==> src/rtl/serial_src_pkg.sv <==
// serial_src_pkg
//
// Shared definitions for the serial bit source that feeds the consecutive-ones
// detector: the three-state machine encoding and the default word geometry.
//
// Contents:
//   src_state_e        - IDLE / SHIFT / GAP
//   SRC_WIDTH_DEFAULT  - default bits per word
//   SRC_GAP_DEFAULT    - default number of zero-bit guard cycles after a word

package serial_src_pkg;

  typedef enum logic [1:0] {
    IDLE  = 2'd0,
    SHIFT = 2'd1,
    GAP   = 2'd2
  } src_state_e;

  localparam int SRC_WIDTH_DEFAULT = 8;
  localparam int SRC_GAP_DEFAULT   = 1;

endpackage

==> src/rtl/serial_bit_source.sv <==
// serial_bit_source
//
// Accepts parallel words over a valid/ready handshake and shifts them out one
// bit per clock on x. After each word it can insert GAP_CYCLES zero bits so
// that a run of ones never spans two words. While idle x is held low.
//
// Parameters:
//   WIDTH       - bits per word (>= 2)
//   GAP_CYCLES  - zero-bit cycles after each word (0 allows back-to-back words)
//
// Ports:
//   clk         in   rising-edge clock
//   rst         in   asynchronous active-high reset
//   load_valid  in   data_in holds a word to send
//   data_in     in   word to serialize [WIDTH-1:0]
//   load_ready  out  a word can be accepted this cycle
//   x           out  serial data bit, 0 when not shifting
//   x_valid     out  x carries a data bit
//   busy        out  state is SHIFT or GAP
//   done        out  one-cycle pulse on the last data bit of a word
//
// Build option:
//   SERIAL_LSB_FIRST_EN - when defined, bit 0 is sent first and the register
//                         shifts right; otherwise MSB first, shifting left.

module serial_bit_source
  import serial_src_pkg::*;
#(
  parameter int WIDTH      = SRC_WIDTH_DEFAULT,
  parameter int GAP_CYCLES = SRC_GAP_DEFAULT
) (
  input  logic             clk,
  input  logic             rst,
  input  logic             load_valid,
  input  logic [WIDTH-1:0] data_in,
  output logic             load_ready,
  output logic             x,
  output logic             x_valid,
  output logic             busy,
  output logic             done
);

  // The counter must hold both the bit index (WIDTH-1) and the gap length
  // (GAP_CYCLES-1), so it is sized for whichever is larger.
  localparam int CNT_MAX = (WIDTH > GAP_CYCLES + 1) ? WIDTH : GAP_CYCLES + 1;
  localparam int CW      = $clog2(CNT_MAX);

  localparam logic [CW-1:0] BIT_LOAD = CW'(WIDTH - 1);
  localparam logic [CW-1:0] GAP_LOAD = (GAP_CYCLES > 0) ? CW'(GAP_CYCLES - 1) : '0;
  localparam logic [CW-1:0] CNT_ONE  = CW'(1);

  src_state_e       r_state;
  logic [WIDTH-1:0] r_shift;
  logic [CW-1:0]    r_cnt;
  logic             r_x;
  logic             r_xValid;
  logic             r_done;

  logic             w_lastBit;
  logic             w_loadReady;
  logic             w_accept;
  logic             w_firstBit;
  logic [WIDTH-1:0] w_loadRest;
  logic             w_headBit;
  logic [WIDTH-1:0] w_shifted;

  // The first bit of a word goes straight into the x register on the
  // handshake edge, so the shift register only keeps the bits still to come.
  // That is what makes the first bit appear in the cycle right after the
  // handshake.
  always_comb begin
    w_lastBit   = (r_state == SHIFT) && (r_cnt == '0);
    w_loadReady = (r_state == IDLE) || ((GAP_CYCLES == 0) && w_lastBit);
    w_accept    = load_valid && w_loadReady;
`ifdef SERIAL_LSB_FIRST_EN
    w_firstBit  = data_in[0];
    w_loadRest  = data_in >> 1;
    w_headBit   = r_shift[0];
    w_shifted   = r_shift >> 1;
`else
    w_firstBit  = data_in[WIDTH-1];
    w_loadRest  = data_in << 1;
    w_headBit   = r_shift[WIDTH-1];
    w_shifted   = r_shift << 1;
`endif
  end

  // Single state machine carrying the shift register, the shared down-counter
  // and the registered outputs. The counter is only ever reloaded at zero,
  // never decremented past it. done is raised on the edge that presents the
  // last bit, so it lines up with that bit on x.
  always_ff @(posedge clk or posedge rst) begin
    if (rst) begin
      r_state  <= IDLE;
      r_shift  <= '0;
      r_cnt    <= '0;
      r_x      <= 1'b0;
      r_xValid <= 1'b0;
      r_done   <= 1'b0;
    end else begin
      r_done <= 1'b0;
      case (r_state)
        IDLE: begin
          if (w_accept) begin
            r_state  <= SHIFT;
            r_shift  <= w_loadRest;
            r_cnt    <= BIT_LOAD;
            r_x      <= w_firstBit;
            r_xValid <= 1'b1;
          end
        end
        SHIFT: begin
          if (r_cnt != '0) begin
            r_x     <= w_headBit;
            r_shift <= w_shifted;
            r_cnt   <= r_cnt - CNT_ONE;
            r_done  <= (r_cnt == CNT_ONE);
          end else if (GAP_CYCLES > 0) begin
            r_state  <= GAP;
            r_cnt    <= GAP_LOAD;
            r_x      <= 1'b0;
            r_xValid <= 1'b0;
          end else if (w_accept) begin
            // Back-to-back word: the next word's first bit follows directly.
            r_shift  <= w_loadRest;
            r_cnt    <= BIT_LOAD;
            r_x      <= w_firstBit;
            r_xValid <= 1'b1;
          end else begin
            r_state  <= IDLE;
            r_x      <= 1'b0;
            r_xValid <= 1'b0;
          end
        end
        GAP: begin
          if (r_cnt != '0) begin
            r_cnt <= r_cnt - CNT_ONE;
          end else begin
            r_state <= IDLE;
          end
        end
        default: begin
          r_state  <= IDLE;
          r_x      <= 1'b0;
          r_xValid <= 1'b0;
        end
      endcase
    end
  end

  assign load_ready = w_loadReady;
  assign x          = r_x;
  assign x_valid    = r_xValid;
  assign done       = r_done;
  assign busy       = (r_state != IDLE);

endmodule

==> config.mk <==
export PLATFORM = asap7
export DESIGN_NAME = serial_bit_source
export DESIGN_NICKNAME = d
export VERILOG_FILES = /design/src/rtl/serial_src_pkg.sv /design/src/rtl/serial_bit_source.sv
export SDC_FILE = /design/constraint.sdc
export NUM_CORES = 1
export LEC_CHECK = 0
export ABC_AREA = 1
export ABC_CLOCK_PERIOD_IN_PS = 240
export BUFFER_PORTS_ARGS = -buffer_cell BUFx2_ASAP7_75t_R
export CORE_UTILIZATION = 30
export CORNER = TC
export DETAILED_ROUTE_END_ITERATION = 16
export GPL_ROUTABILITY_DRIVEN = 1
export RECOVER_POWER = 50
export SKIP_CTS_REPAIR_TIMING = 1
export SLEW_MARGIN = 20
export SYNTH_ARGS = -nofsm -noshare
export SYNTH_HDL_FRONTEND = slang
export SYNTH_SLANG_ARGS = --single-unit
==> constraint.sdc <==
# times in ps, capacitances in fF
create_clock -name clk -period 240 [get_ports clk]
set_clock_uncertainty 15 [all_clocks]
set_input_delay 0 -clock clk [delete_from_list [all_inputs] [get_ports clk]]
set_output_delay 0 -clock clk [all_outputs]
set_load 0.5 [all_outputs]
==> After elaboration in Yosys (flattened, before gate mapping) <==
Cells that the tools add are included.
{ "totals": {"register_bits": 16, "inputBits": 11, "out_inout_bits": 5, "elab_cells": 46} }
{ "classes": {"n_eq_ne": 8, "n_reduce_logical": 11, "n_bitwise": 1, "n_mux": 19, "n_addsub": 1} }
{ "ops": {"columns": ["cell", "n"], "rows": [
  ["2-to-1 mux 8 bit", 2],
  ["case mux 8 bit (2 select lines)", 1],
  ["AND reduction 3 bit", 4],
  ["2-to-1 mux 3 bit", 3],
  ["case mux 3 bit (3 select lines)", 1],
  ["2-to-1 mux 1 bit", 6],
  ["2-to-1 mux 2 bit", 3],
  ["!= test 2 bit (second input constant)", 3],
  ["case mux 1 bit (3 select lines)", 2],
  ["case mux 2 bit (3 select lines)", 1],
  ["nonzero test 3 bit", 2],
  ["!= test 2 x 1 -> 1 bit (second input constant)", 2],
  ["nonzero test 2 bit", 2],
  ["equality test 3 x 1 -> 1 bit (second input constant)", 1],
  ["subtractor 3 x 1 -> 3 bit (second input constant)", 1],
  ["equality test 2 x 1 -> 1 bit (second input constant)", 1],
  ["equality test 2 bit (second input constant)", 1],
  ["logical NOT 2 bit", 1],
  ["AND reduction 2 bit", 1],
  ["logical AND 1 bit", 1],
  ["inverter 1 bit", 1]
]} }

==> Logic depth before layout (Yosys ltp) <==
Gate-level depths: netlist of the first run.
{ "depth": {"depth_word": 4, "ltp_mapped": 6, "ltp_nobuf": 6} }

==> Worst setup path before layout of the first run <==
OpenSTA, ideal clock, no wires.
{ "synth_timing": {"path_kind": "register to register", "startpoint": "register r_cnt[1]", "endpoint": "register r_shift[2]", "synth_period_minus_slack_ps": 244.7, "arrival_time_ps": 206.1, "path_stages_with_launch": 6, "setup_time_ps": 23.5, "path_buffers": 0, "t_required_ps": 201.5, "setup_slack_ps": -4.7, "cell_sequence": "DFFASRHQNx1 NAND3x2 NAND2x2 NAND2x2 INVx6 OAI21x1"} }
{ "synth_via": {"elab_chain_len": 3} }
{ "synth_lines": {"columns": ["element", "line", "text"], "rows": [
  ["start, declared", "serial_bit_source.sv:54", "logic [CW-1:0] r_cnt;"],
  ["start signal, assigned", "serial_bit_source.sv:116", "r_cnt <= r_cnt - CNT_ONE;"],
  ["start signal, assigned", "serial_bit_source.sv:137", "r_cnt <= r_cnt - CNT_ONE;"],
  ["nonzero test 3 bit", "serial_bit_source.sv:113", "if (r_cnt != '0) begin"],
  ["!= test 2 x 1 -> 1 bit (no source line)", null, null],
  ["AND reduction 3 bit (no source line)", null, null],
  ["end signal, assigned", "serial_bit_source.sv:106", "r_shift <= w_loadRest;"],
  ["end signal, assigned", "serial_bit_source.sv:115", "r_shift <= w_shifted;"],
  ["end signal, assigned", "serial_bit_source.sv:125", "r_shift <= w_loadRest;"],
  ["end, declared", "serial_bit_source.sv:53", "logic [WIDTH-1:0] r_shift;"]
]} }
Every way passes these cells.
A chain may end at the register's enable or synchronous reset.

==> Worst setup path in the final report of the first run <==
{ "layout_timing": {"startpoint": "register r_state[1]", "endpoint": "register r_shift[6]"} }
{ "layout_via": {"elab_chain_len": 4, "word_cells_on_any_way": 8, "cone_classes": "3 x eq/ne; 1 x mux; 4 x reduce/logical"} }
{ "layout_lines": {"columns": ["element", "line", "text"], "rows": [
  ["start, declared", "serial_bit_source.sv:52", "src_state_e r_state;"],
  ["start signal, assigned", "serial_bit_source.sv:94", "r_state <= IDLE;"],
  ["start signal, assigned", "serial_bit_source.sv:105", "r_state <= SHIFT;"],
  ["start signal, assigned", "serial_bit_source.sv:119", "r_state <= GAP;"],
  ["logical NOT 2 bit", "serial_bit_source.sv:73, serial_bit_source.sv:102", null],
  ["logical AND 1 bit", "serial_bit_source.sv:74", "w_accept = load_valid && w_loadReady;"],
  ["!= test 2 x 1 -> 1 bit (no source line)", null, null],
  ["AND reduction 3 bit (no source line)", null, null]
]} }
Several ways; a longest one is shown, not always the timed one.

==> results.cfg, run 1 <==
[sta]
hold_ws_ps = -1.28
slew_viol_final = 0
setup_viol = 0
period_share = 0.969
period_needed_ps = 233
rsz0062_at_grt = false
slew_headroom = 0.597
hold_violations = 5
fin_setup_tns_ps = 0
tightest_slew_ps = 129
fmax_ghz = 4.30

[pwr]
peakVddDrop_mv = 6.11
powerDensity_nw_per_um2 = 30200
p_leak_nw = 12.2

[detailed_routing]
drtAntennaViolNets = 0
drt_iter0_markers = 7
m2Wirelength_um = 98
dr.pass1.iters = 2
vias_per_cell = 4.78
vias = 980
drc_errors = 0
dr_wl_m4_um = 19
wl_m3_um = 132
drt_wl_total_um = 251
wl_per_cell_um = 1.22

[setup_path]
crit_fanout = 7
r2r-start = r_state[1]
r2r_slack_ps = 7
ff2ff_path_depth = 6
cp-end-kind = flop
crit_required_ps = 252
cp-start-kind = flop
crit_arrival_ps = 245
path_class = flop to flop
rr_endpoint = r_shift[6]

[logic_synthesis]
syn_area_per_cell_sq_um = 0.143
synth-seq-cells = 15
syn_inst = 95
yosysMostFrequentCell = INVx1
yosys-top-cells-area = DFFASRHQNx1, NOR2x1, OAI21x1
synth-async-reset-ratio = 1.00
yosys_warnings = 1
synth-main-ff-cell = DFFASRHQNx1
synthTopCellsByCount = INVx1, DFFASRHQNx1, NOR2x1
syn-cell-area_sq_um = 13.6
yosys.area.top_type_share = 0.418
yosysSeqAreaShare = 0.418
synth_top_area_cell = DFFASRHQNx1
yosysUniqueCellTypes = 23

[grt]
grt.total_usage = 0.0417
grt_pass1_wl_um = 410
grt-ovfl-total = 0
grt_max_degree = 16
grt_pass1_vias = 895

[layout]
syn2layout_area_growth_pct = 42.1
fin_nets = 169
n_antenna_cell = 0
utilization = 0.446
final_cells = 205
drive_gt1_frac = 0.389

[clock_network]
cts.sinks = 15
htree_levels = 1
cts_tree = done
cts_buffer_depth = 2
root_buffer = BUFx2
clkSlewWorstSetupHoldPaths_ps = 30
cts_buffers = 3
clk_latency_ps = 44

[floorplanning]
die_area_sq_um = 76.3
coreArea_sq_um = 43.4
start_util = 0.314
rows = 24
ioPinCount = 16
die_h_um = 8.74
die_x_um = 8.74

[status]
run_status = complete, but fails checks
violations = hold timing

[placed_design]
dp.cells = 178
portBuffers = 15
gp_congestion = 0.496
place_hpwl_um = 193

[flow_run]
cap_violations = 0

[min_path]
min_path_type = input pin to asynchronous set/reset pin
critical path, stage by stage (launching register included):
cell         delay, ps
DFFASRHQNx1         86
INVx3               17
NOR2x2              18
NAND2x2             19
BUFx3               33
NAND3x1             16
OAI21x1             10
flip-flops by register name, summed over array words and instances (netlist names):
register,cells
r_cnt,3
x_valid,1
r_state,2
done,1
r_shift,7
x,1
cells in the final DEF (no fill, tap or decap), types with 2 or more instances in the layout:
cell,synthesis,final
NOR2x1,12,12
NAND2x2,3,3
BUFx6f,2,2
TIEHIx1,1,15
BUFx2,0,41
BUFx3,0,6
NAND2x1,2,2
OAI21x1,9,9
INVx1,20,20
AO21x1,7,7
OA21x2,2,2
DFFASRHQNx1,15,15
NAND3x1,6,6
AOI21x1,4,4
AOI211x1,2,2
area by class of cell:
cell class                 count  area, sq um
multi-input combinational     55         6.53
clock buffer                   4        0.423
tap                           48         1.40
inverter                      22         1.06
sequential                    15         5.69
fill                         223         24.0
tie                           15        0.656
timing repair buffer          46         3.59
how the worst max path moves through the flow:
stage	start	to	slack (ps)
after floorplan	r_cnt[1]	r_shift[2]	0.6
after global placement	r_state[1]	r_shift[5]	11
after detailed placement	r_state[1]	r_shift[4]	5
after CTS	r_state[1]	r_shift[4]	5
after global routing	r_state[1]	r_shift[3]	0.07
final	r_state[1]	r_shift[6]	7
report_power, final:
group	internal [mW]	switching [mW]
clock network	0.0303	0.0257
registers	0.129	0.0364
logic	0.156	0.207
kinds of logic (layout without fill, tap and decap cells):
kind of cell           count (synthesis)  count (layout)  share of synthesized area
AND/OR/NAND/NOR                       28              28                      0.249
AO/OA/AOI/OAI                         26              26                      0.218
buffers and inverters                 24              72                     0.0996
flip-flops                            15              15                      0.418
other                                  1              15                    0.00321
XOR/XNOR                               1               1                     0.0118
through the flow:
step	area (sq um)	total power [mW]	setup WS [ps]
6_report	19.3	0.585	7.39
3_3_place_gp	17.2	0.514	11.0
2_1_floorplan	14.2	0.455	0.636
4_1_cts	17.6	0.578	4.91
3_5_place_dp	17.2	0.522	5.45
5_1_grt	19.3	0.611	0.0738
routing by layer:
metal  part of all wire  up-vias  GRT usage
M1                    -      407          -
M2                 0.39      538     0.0904
M3                 0.53       32     0.0858
M4                0.076        3     0.0225
M5                    0        0    0.00337
M6                    0        0          0
M7                    0        -          0
No activity file was read; power rests on OpenSTA's default activity.
==> run 2, diff against run 1 <==
--- a/config.mk
+++ b/config.mk
@@ -13,6 +13,7 @@
 export DETAILED_ROUTE_END_ITERATION = 16
 export GPL_ROUTABILITY_DRIVEN = 1
 export RECOVER_POWER = 50
+export SETUP_SLACK_MARGIN = 10.0
 export SKIP_CTS_REPAIR_TIMING = 1
 export SLEW_MARGIN = 20
 export SYNTH_ARGS = -nofsm -noshare
==> results.cfg, run 2 (same netlist as run 1, synthesis figures left out) <==
[sta]
fmax_ghz = 4.50
tightest_slew_ps = 135
setup_viol = 0
period_needed_ps = 222
fin_setup_tns_ps = 0
rsz0062_at_grt = false
period_share = 0.927
slew_headroom = 0.577
setup_slack_ps = 17.6
hold_violations = 0
slew_viol_final = 0

[floorplanning]
die_area_sq_um = 76.3
start_util = 0.314
rows = 24
die_h_um = 8.74
ioPinCount = 16
coreArea_sq_um = 43.4
die_x_um = 8.74

[placed_design]
dp.cells = 177
place_ws_ps = 3.53
portBuffers = 15
gp_congestion = 0.505
place_hpwl_um = 185
place_area_sq_um = 17.2

[layout]
final_cells = 209
syn2layout_area_growth_pct = 44.9
fin_nets = 173
n_antenna_cell = 0
fillCellCount = 217
stdcell_area_sq_um = 19.7
layout_commonest_cell = BUFx2
multi_input_area_sq_um = 6.59
largest_register = r_shift
seqCellArea_sq_um = 5.69
largest_reg_flops = 7
drive_gt1_frac = 0.416
largest_registers = r_shift (7), r_cnt (3), r_state (2)
final_cell_mix = BUFx2, INVx1, DFFASRHQNx1, TIEHIx1

[clock_network]
cts_buffer_depth = 2
clkSlewWorstSetupHoldPaths_ps = 28
htree_levels = 1
cts_buffers = 3
clk_latency_ps = 44
cts.sinks = 15
root_buffer = BUFx2
cts_tree = done

[grt]
grt-ovfl-total = 0
grt_pass1_vias = 912
grt.total_usage = 0.0405
grt_pass1_wl_um = 399
grt_max_degree = 16

[pwr]
peakVddDrop_mv = 5.41
power_mw = 0.599
powerDensity_nw_per_um2 = 30400
p_leak_nw = 12.9

[setup_path]
slowest_stage = DFFASRHQNx1
cp-start-kind = flop
crit_chain = INVx3 > NOR2x2 > NAND2x2 > BUFx6f > NAND3x1 > OAI21x1
crit_family = flip-flops
crit_required_ps = 252
path_buf_inv = 2
cp-end-kind = flop
slowest_delay_ps = 81
crit_arrival_ps = 234
crit_fanout = 7
path_class = flop to flop

[detailed_routing]
wl_m3_um = 126
drt_iter0_markers = 4
drtAntennaViolNets = 0
m2Wirelength_um = 98
vias_per_cell = 4.78
drt_wl_total_um = 246
drc_errors = 0
vias = 999
dr.pass1.iters = 2
wl_per_cell_um = 1.18
dr_wl_m4_um = 20

[status]
run_status = completed

[min_path]
min_path_type = input pin to flop

[flow_run]
cap_violations = 0
==> run 2: changes by cell type in the layout (fill, tap and decap cells not counted) <==
cell / before / now
BUFx10: 1 / 0
BUFx2: 41 / 40
BUFx3: 6 / 11
BUFx6f: 2 / 3
INVx1: 20 / 19
INVx2: 0 / 1
NOR2x1: 12 / 11
NOR2x2: 1 / 2
==> run 2: metal layers <==
| metal | GRT usage | up-vias |
|---|---|---|
| M3 | 0.0808 | 49 |
| M2 | 0.0883 | 534 |
| M4 | 0.0241 | 1 |
| M6 | 0 | 0 |
| M1 | - | 415 |
| M5 | 0.00337 | 0 |
| M7 | 0 | - |
==> run 2: power by group <==
group	total, mW	internal, mW	switching, mW	leakage [nW]
sequential	0.165	0.130	0.0356	2.57
combinational	0.392	0.178	0.214	10.1
clock	0.0417	0.0170	0.0247	0.273
==> run 2: final cells by class <==
type	instances	area share
Multi-Input combinational cell	55	0.334
Clock buffer	4	0.0148
Inverter	22	0.0547
Timing Repair Buffer	50	0.204
Tie cell	15	0.0333
Sequential cell	15	0.288
Tap cell	48	0.0710
==> run 2: worst min-delay path: cells and delay by family <==
family,cells,cell delay (ps)
and+or+nand+nor,1,11
buffers and inverters,2,36
AOI/OAI and AO/OA,2,31
==> run 2: path summary, 6_finish.rpt <==
| check | from | to | depth (start not counted) | slack (ps) |
|---|---|---|---|---|
| setup reg to reg | r_state[1] | r_shift[4] | 6 | 18 |
| hold / removal | load_valid | x | 5 | 2 |
| setup / recovery | r_state[1] | r_shift[4] | 6 | 18 |
| min in group asynchronous | rst | r_shift[3] | 4 | 2 |
| hold reg to reg | r_shift[1] | r_shift[1] | 1 | 43 |
| max in group asynchronous | rst | r_cnt[1] | 4 | 179 |
==> run 2: through the flow <==
step                hold WS [ps]  utilization
finish                      1.85        0.455
global route                2.59        0.455
CTS                        -45.7        0.402
detailed placement          8.41        0.395
global placement            8.36        0.395
floorplan                  -10.5            -
